$ cat config.mk
export PLATFORM = asap7
export DESIGN_NAME = bus_arbiter
export DESIGN_NICKNAME = d
export VERILOG_FILES = /design/src/rtl/bus_arbiter.sv
export SDC_FILE = /design/constraint.sdc
export NUM_CORES = 1
export LEC_CHECK = 0
export ABC_AREA = 1
export ABC_CLOCK_PERIOD_IN_PS = 271
export BUFFER_PORTS_ARGS = -buffer_cell BUFx2_ASAP7_75t_R
export CAP_MARGIN = 20
export CORE_UTILIZATION = 38
export CORNER = TC
export DETAILED_ROUTE_END_ITERATION = 16
export PLACE_DENSITY_LB_ADDON = 0.08
export SKIP_LAST_GASP = 1
export SLEW_MARGIN = 40
export SYNTH_ARGS = -nofsm -noshare
export SYNTH_HDL_FRONTEND = slang
export SYNTH_SLANG_ARGS = --single-unit
$ cat constraint.sdc
# times in ps, capacitances in fF
create_clock -name clk -period 271 [get_ports clk]
set_input_delay 54.2 -clock clk [delete_from_list [all_inputs] [get_ports clk]]
set_output_delay 54.2 -clock clk [all_outputs]
set_load 2 [all_outputs]
$ cat src/rtl/bus_arbiter.sv
// bus_arbiter: two-master req/grant arbiter with tenure preemption and bus mux; define BUS_ARB_RR_EN for round-robin ties
module bus_arbiter #(
  parameter int MAX_HOLD = 16
) (
  input  logic        clk,
  input  logic        reset_n,
  input  logic        m0_req,
  input  logic        m0_wr,
  input  logic [7:0]  m0_address,
  input  logic [31:0] m0_dout,
  input  logic        m1_req,
  input  logic        m1_wr,
  input  logic [7:0]  m1_address,
  input  logic [31:0] m1_dout,
  output logic        m0_grant,
  output logic        m1_grant,
  output logic        bus_wr,
  output logic [7:0]  bus_address,
  output logic [31:0] bus_dout
);
  typedef enum logic [1:0] {IDLE, GRANT0, GRANT1} state_t;
  localparam logic [7:0] HOLD_LIM = 8'(MAX_HOLD - 1);
  state_t     r_state;
  state_t     w_next;
  state_t     w_other;
  logic [7:0] r_hold_cnt;
  logic       w_own_req;
  logic       w_oth_req;
  logic       w_preempt;
  logic       w_tie_m1;
`ifdef BUS_ARB_RR_EN
  logic       r_last_owner;
  assign w_tie_m1 = ~r_last_owner;
`else
  assign w_tie_m1 = 1'b0;
`endif
  // next owner: IDLE picks a requester, an owner hands off on release or when its contested tenure is used up
  always_comb begin
    w_own_req = (r_state == GRANT1) ? m1_req : m0_req;
    w_oth_req = (r_state == GRANT1) ? m0_req : m1_req;
    w_other   = (r_state == GRANT0) ? GRANT1 : GRANT0;
    w_preempt = (MAX_HOLD != 0) && w_oth_req && (r_hold_cnt == HOLD_LIM);
    w_next    = (r_state == IDLE) ? ((m0_req && m1_req) ? (w_tie_m1 ? GRANT1 : GRANT0) :
                                     m0_req ? GRANT0 : m1_req ? GRANT1 : IDLE) :
                (!w_own_req || w_preempt) ? (w_oth_req ? w_other : IDLE) : r_state;
  end
  // state register and contested-tenure counter, cleared on any handoff or when uncontested
  always_ff @(posedge clk) begin
    if (!reset_n) begin
      r_state    <= IDLE;
      r_hold_cnt <= 8'd0;
    end else begin
      r_state    <= w_next;
      r_hold_cnt <= (w_next != r_state || !w_oth_req) ? 8'd0 :
                    (r_hold_cnt == 8'hFF) ? r_hold_cnt : r_hold_cnt + 8'd1;
    end
  end
`ifdef BUS_ARB_RR_EN
  // remember who was granted most recently so the other master wins the next IDLE tie
  always_ff @(posedge clk) begin
    if (!reset_n) r_last_owner <= 1'b1;
    else if (w_next != r_state && w_next != IDLE) r_last_owner <= (w_next == GRANT1);
  end
`endif
  assign m0_grant = (r_state == GRANT0);
  assign m1_grant = (r_state == GRANT1);
  // drive the bus from the granted master, zeros when idle
  always_comb begin
    bus_wr      = m0_grant ? m0_wr      : m1_grant ? m1_wr      : 1'b0;
    bus_address = m0_grant ? m0_address : m1_grant ? m1_address : 8'h00;
    bus_dout    = m0_grant ? m0_dout    : m1_grant ? m1_dout    : 32'h0;
  end
  a_grant_onehot: assert property (@(posedge clk) !(m0_grant && m1_grant));
endmodule

==> flow_summary.json, run 1 <==
{
  "status": "finished with violations",
  "violations": "negative setup slack",
  "synth_top_area_share_pct": 33.2,
  "grt_pass1_wl_um": 816,
  "vias": 1934,
  "port_buffers": 128,
  "seqPwrFrac_pct": 20.9,
  "clockRootBuffer": "BUFx2",
  "cp-startpoint": "r_state[0]",
  "routed_wl_um": 574,
  "initial_core_util_pct": 40.3,
  "critPathMaxFanout": 8,
  "routedWlPerCell_um": 1.77,
  "cts_tree": "built",
  "grt_max_degree": 43,
  "final-seq-area_um2": 2.92,
  "drt-m2-wl_um": 196,
  "dp_hpwl_um": 462,
  "core_area_um2": 40.2,
  "slew_headroom_pct": 83.6,
  "skew_ps": 2.44,
  "rows": 23,
  "cts_sinks": 10,
  "end_kind": "primary output",
  "wl_m4_um": 86,
  "period_minus_slack_ps": 280,
  "num-nets-final": 366,
  "worstSkewPairLatency_ps": 41,
  "pwr-share-comb_pct": 63.8,
  "first_global_vias": 1764,
  "ioPinCount": 129,
  "final_hold_viol_count": 0,
  "dr.pass1.iters": 2,
  "gp_congestion": 0.550,
  "ant_nets": 0,
  "power_density_mw_per_mm2": 7370,
  "rsz0062_at_grt": "true",
  "synth_top_area_cell": "AO22x1",
  "wl_m3_um": 243,
  "htreeDepth": 1,
  "leakage_nw": 32.2,
  "cp.required_ps": 217,
  "fillers": 209,
  "drive_above_1_share_pct": 69.2,
  "cp.arrival_ps": 225,
  "dpl-instance-area_um2": 26.9,
  "die_w_um": 8.53,
  "p_int_uw": 147,
  "synth_fa_ha_area_share_pct": 0,
  "critPathLaunchType": "flip-flop",
  "clkTransAtPathRegs_ps": 21,
  "final-setup-viol-count": 49,
  "drtIter0Drc": 4,
  "syn_nets": 221,
  "clockBufferDepth": 2,
  "postLayoutCoreUtil_pct": 76.1,
  "synth-compound-area-share_pct": 48.0,
  "hp-start": "reset_n",
  "yosys.area_share.simple_pct": 19.9,
  "multi_input_area_um2": 12.2,
  "worst_pin_slew_ps": 52.4,
  "avgSynthCellArea_um2": 0.120,
  "fmax_mhz": 3580,
  "synth-seq-area-share_pct": 18.0,
  "final_cell_area_um2": 30.6,
  "synthCells": 135,
  "diodes": 0,
  "dieArea_um2": 72.8,
  "drv_cap": 0,
  "synthXorXnorAreaFrac_pct": 4.95,
  "cts_buffers": 3,
  "synth_comb_area_leader": "compound AO/OA/AOI/OAI gates",
  "r2r-start": "r_state[1]",
  "track_usage_pct": 9.06,
  "yosysWarnings": 1,
  "avgViaCountPerCell": 5.95,
  "drc": 0,
  "power.share.switching_pct": 35.0,
  "drv_slew": 0,
  "path_class": "reg -> out",
  "ys_seq_elements": 10,
  "min_period_over_period_pct": 103,
  "overflow": 0,
  "die_h_um": 8.53,
  "synth.area.top_cells": "AO22x1 (33%), DFFHQNx1 (18%), NOR2x1 (9.2%)",
  "synthDistinctLibCells": 22,
  "syn_to_final_growth_pct": 88.8,
  "hold_class": "in -> reg",
  "setup_slack_ps": -8.58,
  "p_switching_uw": 78.9,
  "peakVddDrop_mv": 2.70,
  "pwr-share-clk_pct": 15.3,
  "synth.cell_area_um2": 16.2
}
logic make-up (layout without fill, tap and decap cells):
kind of cell | Yosys count | count (layout)
AO/OA/AOI/OAI | 63 | 63
XOR/XNOR | 5 | 5
buffers and inverters | 23 | 167
flip-flops | 10 | 10
AND/OR/NAND/NOR | 34 | 34
metrics by stage:
step | power (mW) | worst slack, ps | cells | hold slack (ps) | TNS [ps]
5_1_grt | 0.232 | -16.3 | 325 | 31.9 | -700
3_3_place_gp | 0.161 | 7.54 | 307 | 79.9 | 0
4_1_cts | 0.201 | -10.9 | 319 | 33.3 | -387
6_report | 0.226 | -8.58 | 325 | 33.4 | -306
2_1_floorplan | 0.111 | 11.0 | 135 | 61.2 | 0
3_5_place_dp | 0.161 | 4.52 | 307 | 80.0 | 0
cell usage after synthesis, drive strengths merged:
library cell,instances
XOR2,2
AOI21,3
AO22,41
INV,13
AND2,4
AO21,2
NAND2,9
BUF,10
NAND3,1
DFFHQN,10
OR3,2
OA21,7
XNOR2,3
OAI21,10
NOR2,18
cell usage in the layout, fill, tap and decap left out:
cell type	Yosys	final
NOR2x1	17	14
AOI21x1	3	3
INVx4	0	1
NOR2x2	1	4
NAND2x1	7	7
AO22x1	41	28
OAI21x1	10	10
XOR2x2	2	2
BUFx4f	0	1
BUFx12f	0	1
INVx2	1	1
BUFx2	8	90
BUFx6f	1	19
BUFx3	1	43
INVx5	1	1
XNOR2x2	3	3
OA21x2	7	7
AO21x1	2	2
INVx3	1	1
INVx1	10	9
DFFHQNx1	10	10
OR3x1	2	2
NAND2x2	2	2
NAND3x1	1	1
AO22x2	0	13
AND2x2	4	4
power groups by stage:
stage          registers (mW)  clock network, mW  logic, mW
2_1_floorplan          0.0498                  0     0.0614
3_3_place_gp           0.0496                  0      0.111
3_5_place_dp           0.0496                  0      0.111
4_1_cts                0.0472             0.0342      0.120
5_1_grt                0.0472             0.0356      0.149
6_report               0.0471             0.0346      0.144
registers in the layout, indices dropped and copies added, names as in the netlist:
name	flops
r_hold_cnt	8
r_state	2
layer usage:
metal	up-vias	share of wire (%)	track usage, %
M7	-	0	0
M6	0	0	0
M5	0	8.4	5.70
M4	71	15	3.19
M3	179	42	16.2
M2	908	34	19.6
M1	776	-	-
final cells by class:
type	count	area share, %
Clock buffer	4	1.10
Tap cell	46	4.38
Inverter	13	2.33
Sequential cell	10	9.52
Multi-Input combinational cell	102	39.8
Timing Repair Buffer	150	42.9
critical path, stage by stage, from the launching register on:
cell and delay, ps:
DFFHQNx1 59, BUFx6f 24, NAND2x2 15, INVx4 15, BUFx6f 23, AO22x2 28
BUFx6f 18
timing repair:
| item | 4_1_cts | 5_1_grt |
|---|---|---|
| hold buffers | 0 | 0 |
| setup buffers | 6 | 5 |
| resized for setup | 8 | 79 |
| pin swaps | 2 | 12 |
| cloned | 2 | 2 |
| endpoints found under the hold margin | 0 | 0 |
| setup endpoints to repair | 43 | 49 |
worst paths after layout:
kind              cells past startpoint  slack [ps]             to
setup / recovery                      6          -9    bus_dout[8]
hold / removal                        2          33     r_state[1]
setup reg to reg                     10          -3  r_hold_cnt[6]
hold reg to reg                       3          92  r_hold_cnt[3]
No activity file was read; power rests on OpenSTA's default activity.
==> run 2: changes to the inputs <==
==> constraint.sdc (replaced) <==
# times in ps, capacitances in fF
create_clock -name clk -period 271 [get_ports clk]
set_input_delay 40.65 -clock clk [delete_from_list [all_inputs] [get_ports clk]]
set_output_delay 40.65 -clock clk [all_outputs]
set_load 2 [all_outputs]
==> flow_summary.json, run 2 (synthesis gave the netlist of run 1 again) <==
{
  "fillers": 248,
  "largest_register_ff_count": 8,
  "reg.largest.list": "r_hold_cnt: 8 flops, r_state: 2 flops",
  "port_buffers": 128,
  "gp_congestion": 0.558,
  "cts_buffers": 3,
  "final_common_cell": "BUFx2",
  "cts_tree": "built",
  "period_minus_slack_ps": 276,
  "power_density_mw_per_mm2": 7190,
  "cts_sinks": 10,
  "dpl-instance-area_um2": 26.9,
  "ant_nets": 0,
  "final_hold_viol_count": 0,
  "dr.pass1.iters": 3,
  "dp_hpwl_um": 461,
  "drv_slew": 0,
  "first_global_vias": 1829,
  "track_usage_pct": 9.45,
  "dieArea_um2": 72.8,
  "die_h_um": 8.53,
  "num-nets-final": 361,
  "setup_slack_ps": -4.84,
  "critPathLaunchType": "flip-flop",
  "slew_headroom_pct": 83.4,
  "routed_wl_um": 576,
  "clkTransAtPathRegs_ps": 21,
  "clockBufferDepth": 2,
  "min_to": "r_state[1]",
  "diodes": 0,
  "r2r_slack_ps": 10,
  "cp.required_ps": 230,
  "fin_total_pwr_uw": 208,
  "die_w_um": 8.53,
  "core_area_um2": 40.2,
  "layout_common_cells": "BUFx2 (126), AO22x1 (36), NOR2x1 (17)",
  "syn_to_final_growth_pct": 78.9,
  "leakage_nw": 28.1,
  "rows": 23,
  "hold_buffers": 0,
  "hp-start": "reset_n",
  "skew_ps": 2.34,
  "drv_cap": 0,
  "hold_ws_ps": 20.2,
  "grt_max_degree": 43,
  "fmax_mhz": 3630,
  "end_kind": "primary output",
  "clockRootBuffer": "BUFx2",
  "htreeDepth": 1,
  "overflow": 0,
  "routedWlPerCell_um": 1.80,
  "min_period_over_period_pct": 102,
  "drtIter0Drc": 29,
  "peakVddDrop_mv": 2.63,
  "hold_class": "in -> reg",
  "rsz0062_at_grt": "true",
  "final_cell_area_um2": 29.0,
  "ff2ff_path_depth": 10,
  "ioPinCount": 129,
  "worstSkewPairLatency_ps": 40,
  "initial_core_util_pct": 40.3,
  "path_class": "reg -> out",
  "critPathMaxFanout": 42,
  "worst_pin_slew_ps": 53.2,
  "r2r-start": "r_state[1]",
  "drc": 0,
  "grt_pass1_wl_um": 840,
  "dp_slack_ps": 5.21,
  "violations": "negative setup slack",
  "vias": 1944,
  "cp.arrival_ps": 235,
  "totalNegativeSetupSlack_ps": -62.1,
  "drive_above_1_share_pct": 65.0,
  "timing.rr.end": "r_hold_cnt[0]",
  "final-setup-viol-count": 22,
  "holdPathStages": 2,
  "top_register": "r_hold_cnt",
  "status": "finished with violations",
  "avgViaCountPerCell": 6.08
}
## run 2: cell count changes in the layout (fill, tap and decap cells not counted), sizes merged
| cell | before | now |
|---|---|---|
| BUF | 154 | 149 |
## run 2: where the power goes
part	internal, mW	total [mW]	switching [mW]
clock network	0.0180	0.0342	0.0161
logic	0.0692	0.127	0.0576
registers	0.0460	0.0475	0.00151
## run 2: what timing repair did
item | CTS | global route
setup endpoints to repair | 42 | 47
pin swaps | 1 | 5
setup buffers | 5 | 1
cloned | 3 | 1
resized for setup | 13 | 17
## run 2: area by class of cell
cell class                 instances  area (um^2)  share of cell area, %
inverter                          13        0.714                   2.46
multi-input combinational        102         11.9                   41.0
clock buffer                       4        0.335                   1.16
timing repair buffer             145         11.8                   40.7
tap                               46         1.34                   4.63
sequential                        10         2.93                   10.1
## run 2: layer usage
layer | routed length, um | up-vias | global-route usage [%]
M2 | 196 | 933 | 20.0
M7 | 0 | - | 0
M4 | 92 | 69 | 3.55
M3 | 233 | 176 | 17.0
M1 | - | 766 | -
M5 | 54 | 0 | 6.20
M6 | 0 | 0 | 0
## run 2: metrics by stage
stage	util [%]	std cells
finish	72.1	320
global route	72.1	320
global placement	66.7	306
floorplan	-	135
detailed placement	66.7	306
CTS	70.6	318
## run 2: worst max path at each step
stage | startpoint | end
detailed placement | r_state[0] | r_hold_cnt[2]
floorplan | r_state[0] | r_hold_cnt[0]
global route | r_state[1] | bus_address[5]
global placement | r_state[0] | r_hold_cnt[1]
finish | r_state[0] | bus_dout[22]
CTS | r_state[1] | bus_address[0]
## run 2: critical path: stages (launching register included)
cell and delay [ps]:
DFFHQNx2 72, BUFx3 28, NOR2x2 14, BUFx12f 22
AO22x1 27, BUFx2 22
==> run 3: changes to the inputs <==
--- a/config.mk
+++ b/config.mk
@@ -13,6 +13,7 @@
 export CORNER = TC
 export DETAILED_ROUTE_END_ITERATION = 16
 export PLACE_DENSITY_LB_ADDON = 0.08
+export SKIP_CTS_REPAIR_TIMING = 1
 export SKIP_LAST_GASP = 1
 export SLEW_MARGIN = 40
 export SYNTH_ARGS = -nofsm -noshare
==> flow_summary.json, run 3 (synthesis gave the netlist of run 1 again) <==
{
  "num-nets-final": 360,
  "final-seq-area_um2": 2.93,
  "peakVddDrop_mv": 2.62,
  "drive_above_1_share_pct": 69.2,
  "setup_slack_ps": -10.0,
  "vias": 1938,
  "slew_headroom_pct": 83.4,
  "cts_tree": "built",
  "drc": 0,
  "leakage_nw": 27.9,
  "cp.arrival_ps": 240,
  "initial_core_util_pct": 40.3,
  "die_w_um": 8.53,
  "power_density_mw_per_mm2": 7170,
  "cts_buffers": 3,
  "wl_m3_um": 225,
  "wl_m4_um": 86,
  "worstSkewPairLatency_ps": 40,
  "dp.cells": 306,
  "routed_wl_um": 561,
  "core_area_um2": 40.2,
  "rows": 23,
  "end_kind": "primary output",
  "overflow": 0,
  "path_class": "reg -> out",
  "syn_to_final_growth_pct": 78.8,
  "clkTransAtPathRegs_ps": 21,
  "min_period_over_period_pct": 104,
  "htreeDepth": 1,
  "clockBufferDepth": 2,
  "first_global_vias": 1766,
  "drv_cap": 0,
  "status": "finished with violations",
  "multi_input_area_um2": 12.2,
  "hold_class": "in -> reg",
  "grt_pass1_wl_um": 792,
  "totalNegativeSetupSlack_ps": -262,
  "final_common_cell": "BUFx2",
  "routedWlPerCell_um": 1.76,
  "drv_slew": 0,
  "dieArea_um2": 72.8,
  "fin_total_pwr_uw": 208,
  "ant_nets": 0,
  "drtIter0Drc": 31,
  "clockRootBuffer": "BUFx2",
  "critPathLaunchType": "flip-flop",
  "hold_ws_ps": 19.9,
  "fmax_mhz": 3560,
  "layout_common_cells": "BUFx2 (131), AO22x1 (28), AO22x2 (13), NOR2x1 (13)",
  "die_h_um": 8.53,
  "critPathMaxFanout": 21,
  "rsz0062_at_grt": "true",
  "final_cells": 319,
  "drt-m2-wl_um": 195,
  "diodes": 0,
  "ioPinCount": 129,
  "final-setup-viol-count": 41,
  "dr.pass1.iters": 4,
  "track_usage_pct": 8.83,
  "cp.required_ps": 230,
  "avgViaCountPerCell": 6.08,
  "top_register": "r_hold_cnt",
  "dp_hpwl_um": 461,
  "postLayoutCoreUtil_pct": 72.0,
  "largest_register_ff_count": 8,
  "port_buffers": 128,
  "grt_max_degree": 43,
  "gp_congestion": 0.558,
  "skew_ps": 2.25,
  "cts_sinks": 10,
  "worst_pin_slew_ps": 53.0,
  "final_hold_viol_count": 0,
  "fillers": 243,
  "violations": "negative setup slack",
  "period_minus_slack_ps": 281,
  "reg.largest.list": "r_hold_cnt: 8 flops, r_state: 2 flops"
}
run 3: where the power goes:
| group | switching (mW) | internal, mW |
|---|---|---|
| combinational | 0.0582 | 0.0677 |
| clock | 0.0162 | 0.0180 |
| sequential | 0.00180 | 0.0460 |
| total | 0.0762 | 0.132 |
run 3: cell type report:
cell class                      instances  share of cell area (%)
Sequential cell                        10                    10.1
Inverter                               13                    2.46
Clock buffer                            4                    1.16
Tap cell                               46                    4.63
Multi-Input combinational cell        102                    42.2
Timing Repair Buffer                  144                    39.4
run 3: worst paths after layout:
kind	startpoint	to	slack (ps)	cells past startpoint
setup / recovery	r_state[0]	bus_dout[25]	-10	5
hold / removal	reset_n	r_state[1]	20	2
setup reg to reg	r_state[0]	r_hold_cnt[3]	2	9
hold reg to reg	r_hold_cnt[7]	r_hold_cnt[4]	82	2
run 3: stage by stage:
stage               instance area, um^2  setup slack [ps]
floorplan                          16.2              11.0
global placement                   26.9              8.95
detailed placement                 26.9              5.21
CTS                                27.2             -32.0
global route                       29.0             -18.9
finish                             29.0             -10.0
run 3: metal layers:
metal  global-route usage [%]  part of all wire (%)  up-vias
M1                          -                     -      764
M2                       18.9                    35      932
M3                       15.3                    40      173
M4                       3.37                    15       69
M5                       6.20                   9.4        0
M6                          0                     0        0
M7                          0                     0        -
run 3: critical path: stages (launching register included):
cell and delay (ps):
DFFHQNx2 76, NAND2x2 28, INVx4 17, BUFx12f 24, AO22x2 28, BUFx2 21
